[src/rtl/csel_pkg.sv]
// Shared types and constants for the 2-bit-per-cycle carry-select adder.
package csel_pkg;

  typedef enum logic [1:0] {
    IDLE,
    RUN,
    DONE
  } state_t;

  localparam int SLICE_W = 2;

  // Slice sum bit positions: the lower-position sum arrives on bit 1.
  localparam int LO_POS = 1;
  localparam int HI_POS = 0;

endpackage

[src/rtl/csel_carry_pick.sv]
// Carry-select mux: picks one of the two precomputed slice result sets.
module csel_carry_pick
  import csel_pkg::*;
(
  input  logic               carry,
  input  logic [SLICE_W-1:0] sum_c1,
  input  logic               cout_c1,
  input  logic [SLICE_W-1:0] sum_c0,
  input  logic               cout_c0,
  output logic [SLICE_W-1:0] sum_sel,
  output logic               cout_sel
);

  assign sum_sel  = carry ? sum_c1  : sum_c0;
  assign cout_sel = carry ? cout_c1 : cout_c0;

endmodule

[src/rtl/csel_serial_adder.sv]
// Serial carry-select adder controller: one external 2-bit slice per clock.
module csel_serial_adder
  import csel_pkg::*;
#(
  parameter int WIDTH = 16,
  parameter int CNT_W = (WIDTH / 2 > 1) ? $clog2(WIDTH / 2) : 1
) (
  input  logic               clk,
  input  logic               rst_n,
  input  logic               in_valid,
  output logic               in_ready,
  input  logic [WIDTH-1:0]   a,
  input  logic [WIDTH-1:0]   b,
  input  logic               cin,
  output logic [SLICE_W-1:0] slice_x,
  output logic [SLICE_W-1:0] slice_y,
  input  logic [SLICE_W-1:0] slice_sum_c1,
  input  logic               slice_cout_c1,
  input  logic [SLICE_W-1:0] slice_sum_c0,
  input  logic               slice_cout_c0,
  output logic               out_valid,
  input  logic               out_ready,
  output logic [WIDTH-1:0]   sum,
  output logic               cout
);

  localparam logic [CNT_W-1:0] LAST = CNT_W'(WIDTH / 2 - 1);

  state_t             state_q, state_d;
  logic [CNT_W-1:0]   idx_q, idx_d;
  logic               carry_q, carry_d;
  logic [WIDTH-1:0]   a_q, a_d;
  logic [WIDTH-1:0]   b_q, b_d;
  logic [WIDTH-1:0]   sum_q, sum_d;
  logic               cout_q, cout_d;
  logic [CNT_W:0]     off;
  logic [SLICE_W-1:0] pick_sum;
  logic               pick_cout;

  assign off = {idx_q, 1'b0};

  assign slice_x = (state_q == RUN) ? a_q[off +: SLICE_W] : '0;
  assign slice_y = (state_q == RUN) ? b_q[off +: SLICE_W] : '0;

  csel_carry_pick u_pick (
    .carry    (carry_q),
    .sum_c1   (slice_sum_c1),
    .cout_c1  (slice_cout_c1),
    .sum_c0   (slice_sum_c0),
    .cout_c0  (slice_cout_c0),
    .sum_sel  (pick_sum),
    .cout_sel (pick_cout)
  );

  always_comb begin
    state_d = state_q;
    idx_d   = idx_q;
    carry_d = carry_q;
    a_d     = a_q;
    b_d     = b_q;
    sum_d   = sum_q;
    cout_d  = cout_q;
    unique case (state_q)
      IDLE: begin
        if (in_valid) begin
          a_d     = a;
          b_d     = b;
          carry_d = cin;
          idx_d   = '0;
          sum_d   = '0;
          state_d = RUN;
        end
      end
      RUN: begin
        // Slice returns sums in swapped order; restore position order here.
        sum_d[off +: SLICE_W] = {pick_sum[HI_POS], pick_sum[LO_POS]};
        carry_d = pick_cout;
        if (idx_q == LAST) begin
          cout_d  = pick_cout;
          idx_d   = '0;
          state_d = DONE;
        end else begin
          idx_d = idx_q + 1'b1;
        end
      end
      DONE: begin
        if (out_ready) state_d = IDLE;
      end
      default: state_d = IDLE;
    endcase
  end

  always_ff @(posedge clk or negedge rst_n) begin
    if (!rst_n) begin
      state_q <= IDLE;
      idx_q   <= '0;
      carry_q <= 1'b0;
      a_q     <= '0;
      b_q     <= '0;
      sum_q   <= '0;
      cout_q  <= 1'b0;
    end else begin
      state_q <= state_d;
      idx_q   <= idx_d;
      carry_q <= carry_d;
      a_q     <= a_d;
      b_q     <= b_d;
      sum_q   <= sum_d;
      cout_q  <= cout_d;
    end
  end

  assign in_ready  = (state_q == IDLE);
  assign out_valid = (state_q == DONE);
  assign sum       = sum_q;
  assign cout      = cout_q;

endmodule

[config.mk]
export PLATFORM = ihp-sg13g2
export DESIGN_NAME = csel_serial_adder
export DESIGN_NICKNAME = d
export VERILOG_FILES = /design/src/rtl/csel_pkg.sv /design/src/rtl/csel_carry_pick.sv /design/src/rtl/csel_serial_adder.sv
export SDC_FILE = /design/constraint.sdc
export NUM_CORES = 1
export LEC_CHECK = 0
export BUFFER_PORTS_ARGS = -buffer_cell sg13g2_buf_2
export CORE_UTILIZATION = 49
export CTS_CLUSTER_SIZE = 5
export DETAILED_ROUTE_END_ITERATION = 12
export GPL_TIMING_DRIVEN = 1
export PLACE_DENSITY_LB_ADDON = 0.05
export SYNTH_ARGS = -nofsm -noshare
export SYNTH_HDL_FRONTEND = slang
export SYNTH_SLANG_ARGS = --single-unit
[constraint.sdc]
create_clock -name clk -period 1.85 [get_ports clk]
set_input_delay 0.37 -clock clk [delete_from_list [all_inputs] [get_ports clk]]
set_output_delay 0.37 -clock clk [all_outputs]
set_load 0.02 [all_outputs]
# ---- Word level (Yosys, flattened, before mapping)
# Index checks and enable logic that the tools add are counted.
dict set report classes {
  n_addsub 2
  n_eq_ne 6
  shift 4
  muxes 16
  reduce_logical 6
}
# op n
set ops {}
lappend ops {{one-hot mux 16 bit (2 select lines)} 1}
lappend ops {{indexed part select 16 x 5 -> 2 bit} 2}
lappend ops {{bitwise mux 16 bit} 1}
lappend ops {{two-way mux 16 bit} 1}
lappend ops {{variable shift 2 x 6 -> 16 bit (first input constant)} 1}
lappend ops {{indexed part select 2 x 6 -> 16 bit} 1}
lappend ops {{two-way mux 2 bit} 6}
lappend ops {{two-way mux 3 bit} 2}
lappend ops {{negator 4 -> 6 bit} 1}
lappend ops {{one-hot mux 2 bit (3 select lines)} 1}
lappend ops {{one-hot mux 3 bit (2 select lines)} 1}
lappend ops {{AND reduction 2 bit} 3}
lappend ops {{!= test 2 x 1 -> 1 bit (second input constant)} 2}
lappend ops {{adder 3 x 1 -> 3 bit (second input constant)} 1}
lappend ops {{== test 3 bit (second input constant)} 1}
lappend ops {{AND reduction 3 bit} 1}
lappend ops {{== test 2 x 1 -> 1 bit (second input constant)} 1}
lappend ops {{== test 2 bit (second input constant)} 1}
lappend ops {{logical NOT 2 bit} 1}
lappend ops {{two-way mux 1 bit} 2}
lappend ops {{!= test 2 bit (second input constant)} 1}
lappend ops {{one-hot mux 1 bit (2 select lines)} 1}
lappend ops {{nonzero test 2 bit} 1}
dict set report totals {
  register_bits 55
  in_bits 43
  output_inout_bits 23
}

# ---- Depth between registers and ports, before layout
# Gate-level depths: netlist of run 1.
dict set report logic_depth {
  word_depth 4
  ltp_mapped 5
}

# ---- Hierarchy
# Synthesis of run 1 repeated with hierarchy kept, for this count alone.
dict set report hier_totals {
  cells_unflattened 215
  area_unflattened_um2 4764.4
}
# mod n_inst cells_each area_each_um2
set by_module_without_submodules {}
lappend by_module_without_submodules {csel_serial_adder 1 212 4710.0}
lappend by_module_without_submodules {csel_carry_pick 1 3 54.4}

# ---- Least setup slack after synthesis of run 1
# OpenSTA, ideal clock, no wires.
dict set report synth_path {
  path_type {reg2out}
  startpoint {register state_q[1]}
  endpoint {output port slice_x[0]}
  arrival_time_ps 794
  t_required_ps 1480
  path_slack_ps 686
  stages_incl_launch_ff 6
  cell_sequence {dfrbpq_1 -> buf_8 -> nand2b_2 -> nor2_1 -> a22oi_1 -> a22oi_1}
}
dict set report synth_between {
  elab_chain_cells 2
}
# element line_no
set synth_rtl {}
lappend synth_rtl {{start: declaration} csel_serial_adder.sv:29} ;# state_t state_q, state_d;
lappend synth_rtl {{start signal: assignment} csel_serial_adder.sv:103} ;# state_q <= state_d;
lappend synth_rtl {{== test 2 x 1 -> 1 bit} csel_serial_adder.sv:42} ;# assign slice_x = (state_q == RUN) ? a_q[off +: SLICE_W] : '0;
lappend synth_rtl {{two-way mux 2 bit} csel_serial_adder.sv:42}
lappend synth_rtl {{end: declaration} csel_serial_adder.sv:15} ;# output logic [SLICE_W-1:0] slice_x,
# Every way passes these cells.

# ---- Final worst setup path of run 1
dict set report layout_path {
  startpoint {register idx_q[0]}
  endpoint {output port slice_x[0]}
}
dict set report layout_between {
  elab_chain_cells 2
}
# element line_no
set layout_rtl {}
lappend layout_rtl {{start: declaration} csel_serial_adder.sv:30} ;# logic [CNT_W-1:0] idx_q, idx_d;
lappend layout_rtl {{start signal: assignment} csel_serial_adder.sv:104} ;# idx_q <= idx_d;
lappend layout_rtl {{indexed part select 16 x 5 -> 2 bit} csel_serial_adder.sv:42}
lappend layout_rtl {{two-way mux 2 bit} csel_serial_adder.sv:42}
# Every way passes these cells.

==> results of run 1 <==
[power breakdown]
part | switching (mW) | internal [mW]
Combinational | 0.744 | 0.804
Sequential | 0.214 | 2.35
Clock | 0.243 | 0.181
Total | 1.20 | 3.34
[final cells by class]
type | count | share of cell area
Sequential cell | 55 | 0.486
Multi-Input combinational cell | 141 | 0.337
Timing Repair Buffer | 90 | 0.141
Clock buffer | 9 | 0.0236
Inverter | 11 | 0.0108
Clock inverter | 1 | 0.000983
[registers in the layout (all words and copies together) (netlist names)]
signal / cells
cout: 1
b_q: 16
a_q: 16
idx_q: 3
carry_q: 1
sum: 16
state_q: 2
[worst max-delay path by stage]
stage,startpoint,endpoint,slack [ns]
CTS,idx_q[0],slice_x[0],0.20
global route,state_q[0],slice_x[0],0.11
detailed placement,idx_q[0],slice_x[0],0.47
finish,idx_q[0],slice_x[0],0.22
floorplan,state_q[1],slice_x[0],0.69
global placement,in_valid,b_q[0],0.49
[routing by layer]
metal,vias up,wire (um),global-route usage
Metal5,-,0,0
Metal4,0,44,0
Metal3,8,4010,0.109
Metal2,841,4300,0.159
Metal1,1007,-,-
[logic make-up after synthesis]
logic type / count (synthesis)
flip-flops: 55
AND/OR/NAND/NOR: 55
multiplexers: 47
AO/OA/AOI/OAI: 38
buffers and inverters: 24
XOR/XNOR: 1
[cell usage in the layout (no fill, tap or decap), types with 2 or more instances in the layout]
| cell | Yosys | final |
|---|---|---|
| buf_2 | 5 | 67 |
| dfrbpq_1 | 55 | 55 |
| mux2_1 | 43 | 43 |
| buf_1 | 2 | 22 |
| o21ai_1 | 15 | 15 |
| inv_1 | 11 | 12 |
| a22oi_1 | 12 | 12 |
| buf_4 | 2 | 10 |
| nor2_1 | 9 | 9 |
| a21o_1 | 8 | 8 |
| nand2b_1 | 7 | 7 |
| nand3_1 | 7 | 7 |
| nor2b_1 | 6 | 6 |
| nand2_1 | 6 | 6 |
| mux4_1 | 4 | 4 |
| and3_1 | 4 | 4 |
| and2_1 | 4 | 4 |
| nor3_1 | 4 | 4 |
| a21oi_1 | 3 | 3 |
| nand4_1 | 3 | 3 |
| nand2b_2 | 2 | 2 |
[per-stage QoR]
step	util	worst slack [ns]	area, sq um	cells
final	0.596	0.216	5540	307
after global routing	0.596	0.113	5540	307
after CTS	0.596	0.198	5540	307
after detailed placement	0.581	0.468	5400	297
after global placement	0.581	0.489	5400	297
after floorplan	-	0.686	4800	220
[worst register-to-register path, stage by stage, from the launching register on]
cell and delay [ns]:
dfrbpq_1 0.27, nor2b_1 0.37, nand4_1 0.35, mux2_1 0.20
==> impl_metrics.tcl, run 1 <==
set metrics [dict create \
    drv_slew 0 \
    cpPeakStageDelay_ns 0.31 \
    tightest_slew_ns 0.375 \
    synth_xor_area_frac 0.00302 \
    status "finished, final reports clean" \
    crit_buf_inv 3 \
    synth_top_cell_by_area "dfrbpq_1" \
    crit_path_start_kind "register" \
    start_util 0.517 \
    grt_max_degree 9 \
    p_leak_nw 262 \
    area_growth_pct 15.3 \
    synth_top_flop_cell "dfrbpq_1" \
    ys_types 26 \
    power_mw 4.54 \
    antennaDiodeCount 0 \
    cts_hold_buf 0 \
    die_width_um 134 \
    antenna_found_initial 0 \
    cts_tree "done" \
    maxClockFrequency_ghz 0.612 \
    wire_per_inst_um 27.2 \
    whs_path_depth 2 \
    clock_latency_ns 0.24 \
    ys_seq_elements 55 \
    clock-sinks 55 \
    synthTopCellsByArea "dfrbpq_1 56%, mux2_1 16%, mux4_1 3.2%" \
    drv_fanout 0 \
    core-area_sq_um 9300 \
    gp_congestion 0.499 \
    via_per_inst 6.05 \
    synthCells 220 \
    drc_errors 0 \
    ir_drop_mv 7.72 \
    synth_comb_area_leader "multiplexers" \
    post-synth-top-count-cell "dfrbpq_1" \
    io_pins 66 \
    worstSetupPathDepth 5 \
    num_rows 25 \
    drtPass1Iterations 4 \
    groute.usage.overall 0.0655 \
    port_buffers 65 \
    cts_setup_buffers 0 \
    synth_nets 263 \
    crit_path_cell_trace "buf_1 > mux4_1 > inv_1 > a22oi_1 > buf_2" \
    synth_mux_area_frac 0.194 \
    cp.arrival_ns 1.26 \
    timing.rr.start "state_q[0]" \
    finalClockSkew_ns 0.00702 \
    fin_setup_tns_ns 0 \
    power_density_nw_per_um2 819 \
    cp_top_family "buffers and inverters" \
    post-route-min-period_ns 1.63 \
    hold_ws_ns 0.296 \
    dpl.hpwl_um 6660 \
    grt_overflow 0 \
    dieArea_sq_um 18000 \
    synth-seq-area-share 0.561 \
    worstPathRequired_ns 1.48 \
    grt_pass1_vias 2041 \
    clk_pin_slew_ns 0.05 \
    clockBufferDepth 2 \
    crit_slowest_cell "dfrbpq_1" \
    yosysTopAreaCellShare 0.561 \
    syn_area_sq_um 4800 \
    synth_compound_gate_area_share 0.0822 \
    vias 1856 \
    drive_above_1_share 0.267 \
    taps 0 \
    fp.dieH_um 134 \
    rr_worst_depth 3 \
    worstSetupPathType "register to primary output" \
    antenna_left 0 \
    whs_endpoint "sum[8]" \
    cp-end-kind "primary output" \
    wirelength_um 8350 \
    rsz0062_at_grt "false" \
    final-hold-violation-count 0 \
    r2r-end "cout" \
    nFillCells 506 \
    slew-limit-headroom 0.850 \
    regArea_sq_um 2690 \
    nets 351 \
    synth_common_cells "55 x dfrbpq_1, 43 x mux2_1, 15 x o21ai_1" \
    max-cap-violations 0 \
    drtIter0Drc 77 \
    holdCritPathClass "register to register" \
    setup_viol 0 \
    cts_htree_levels 3 \
    numCtsBuffers 9 \
    r2r_slack_ns 0.54 \
    worstHoldStart "sum[8]" \
    synth_simple_gate_area_frac 0.109 \
    cts-root-buf "buf_4" \
    multi_input_area_sq_um 1870 \
    synth_warnings 1 \
    cts-resized-gates 0 \
    period_share 0.883 \
    avgSynthCellArea_sq_um 21.8 \
    grt_pass1_wl_um 12900 \
    worstPathMaxFanout 8 \
]
Power figures use the tool's default switching activity.
==> inputs of run 2 (changes only) <==
Settings changed: CAP_MARGIN set to 20.
Clock period 1.85 ns to 1.6 ns, I/O delays scaled along.
==> run 2 against run 1 <==
Compared with the run above:
- clock power up 13%
- sequential share of layout area fell by 0.17 points
- clock skew shrank 0.0026 ns
- sequential power is 17% higher
- die area stayed put
- cell count is 0.33% higher
- wire length about the same
- design area up 0.43%
- via count up 2.0%
==> impl_metrics.tcl, run 2 (synthesis results as in run 1) <==
set metrics [dict create \
    r2r-end "a_q[13]" \
    area_growth_pct 15.8 \
    clock-sinks 55 \
    dieArea_sq_um 18000 \
    crit_path_start_kind "register" \
    vias 1894 \
    port_buffers 65 \
    grt_max_degree 9 \
    crit_path_cell_trace "buf_1 > mux4_1 > inv_1 > a22oi_1 > buf_2" \
    final_common_cell "buf_2" \
    max-cap-violations 0 \
    cpPeakStageDelay_ns 0.26 \
    drive_above_1_share 0.286 \
    via_per_inst 6.15 \
    utilization 0.598 \
    clock_latency_ns 0.23 \
    numCtsBuffers 9 \
    taps 0 \
    final_cell_area_sq_um 5560 \
    ir_drop_mv 7.61 \
    post-route-min-period_ns 1.48 \
    cts-root-buf "buf_4" \
    cts_tree "done" \
    placed_area_sq_um 5410 \
    antenna_left 0 \
    nets 352 \
    whs_endpoint "a_q[14]" \
    fin_ws_ns 0.116 \
    holdCritPathClass "primary input to register" \
    timing.rr.start "state_q[0]" \
    final-hold-violation-count 0 \
    r2r_slack_ns 0.36 \
    worstPathRequired_ns 1.28 \
    finalClockSkew_ns 0.00438 \
    drv_fanout 0 \
    status "finished, final reports clean" \
    rr_worst_depth 5 \
    place_ws_ns 0.291 \
    clk_pin_slew_ns 0.05 \
    cp_top_family "buffers and inverters" \
    wire_per_inst_um 27.1 \
    antenna_found_initial 0 \
    rsz0062_at_grt "false" \
    io_pins 66 \
    dpl.hpwl_um 6710 \
    hold_ws_ns 0.272 \
    cts_htree_levels 3 \
    drtPass1Iterations 4 \
    worstSetupPathType "register to primary output" \
    core-area_sq_um 9300 \
    slew-limit-headroom 0.861 \
    groute.usage.overall 0.0646 \
    wirelength_um 8350 \
    whs_path_depth 2 \
    maxClockFrequency_ghz 0.674 \
    grt_pass1_wl_um 12800 \
    worstPathMaxFanout 8 \
    crit_slowest_cell "dfrbpq_2" \
    start_util 0.517 \
    setup_viol 0 \
    num_rows 25 \
    final_cell_mix "69 x buf_2, 54 x dfrbpq_1, 43 x mux2_1" \
    grt_overflow 0 \
    cts_setup_buffers 0 \
    die_width_um 134 \
    drv_slew 0 \
    grt_pass1_vias 2072 \
    cp.arrival_ns 1.16 \
    fp.dieH_um 134 \
    antennaDiodeCount 0 \
    worstSetupPathDepth 5 \
    tightest_slew_ns 0.348 \
    clockBufferDepth 2 \
    drc_errors 0 \
    gp_congestion 0.508 \
    worstHoldStart "a[14]" \
    p_leak_nw 262 \
    fin_setup_tns_ns 0 \
    period_share 0.928 \
    drtIter0Drc 86 \
    cp-end-kind "primary output" \
    power_density_nw_per_um2 944 \
    crit_buf_inv 3 \
]
[run 2: cell types whose count changed in the layout (fill, tap and decap cells not counted)]
cell / delta
dfrbpq_1: -1
buf_1: -1
nor2_2: +2
nor2b_2: +1
nor2_1: -2
dfrbpq_2: +1
nor2b_1: -1
buf_2: +2
[run 2: power by group]
part	switching, mW	internal (mW)
Clock	0.273	0.209
Sequential	0.267	2.72
Combinational	0.844	0.936
Total	1.38	3.87
[run 2: timing repair]
| action | in CTS | in global routing |
|---|---|---|
| resized for setup | 0 | 5 |
| endpoints found under the setup margin | 0 | 4 |
| hold buffers | 0 | 0 |
[run 2: stage by stage]
stage          power [mW]  instances
3_3_place_gp         4.79        298
4_1_cts              5.28        308
5_1_grt              5.55        308
3_5_place_dp         4.80        298
6_report             5.25        308
2_1_floorplan        4.29        220
[run 2: layout make-up]
type	instances	area, sq um
clock buffer	9	131
clock inverter	1	5.44
fill	503	3740
inverter	11	59.9
multi-input combinational	141	1880
sequential	55	2700
timing repair buffer	91	793
[run 2: worst max path at each step]
stage,from,endpoint,slack [ns]
global placement,in_valid,a_q[12],0.30
CTS,idx_q[0],slice_x[0],0.03
detailed placement,in_valid,a_q[15],0.29
global route,state_q[0],slice_y[1],0.02
floorplan,state_q[1],slice_x[0],0.49
finish,idx_q[0],slice_x[0],0.12
[run 2: metal layers]
layer   up-vias  share of wire  global-route usage  wire, um
Metal4        0          0.016                   0       130
Metal2      861           0.50               0.153      4150
Metal3       27           0.49               0.110      4070
Metal1     1006              -                   -         -
Metal5        -              0                   0         0
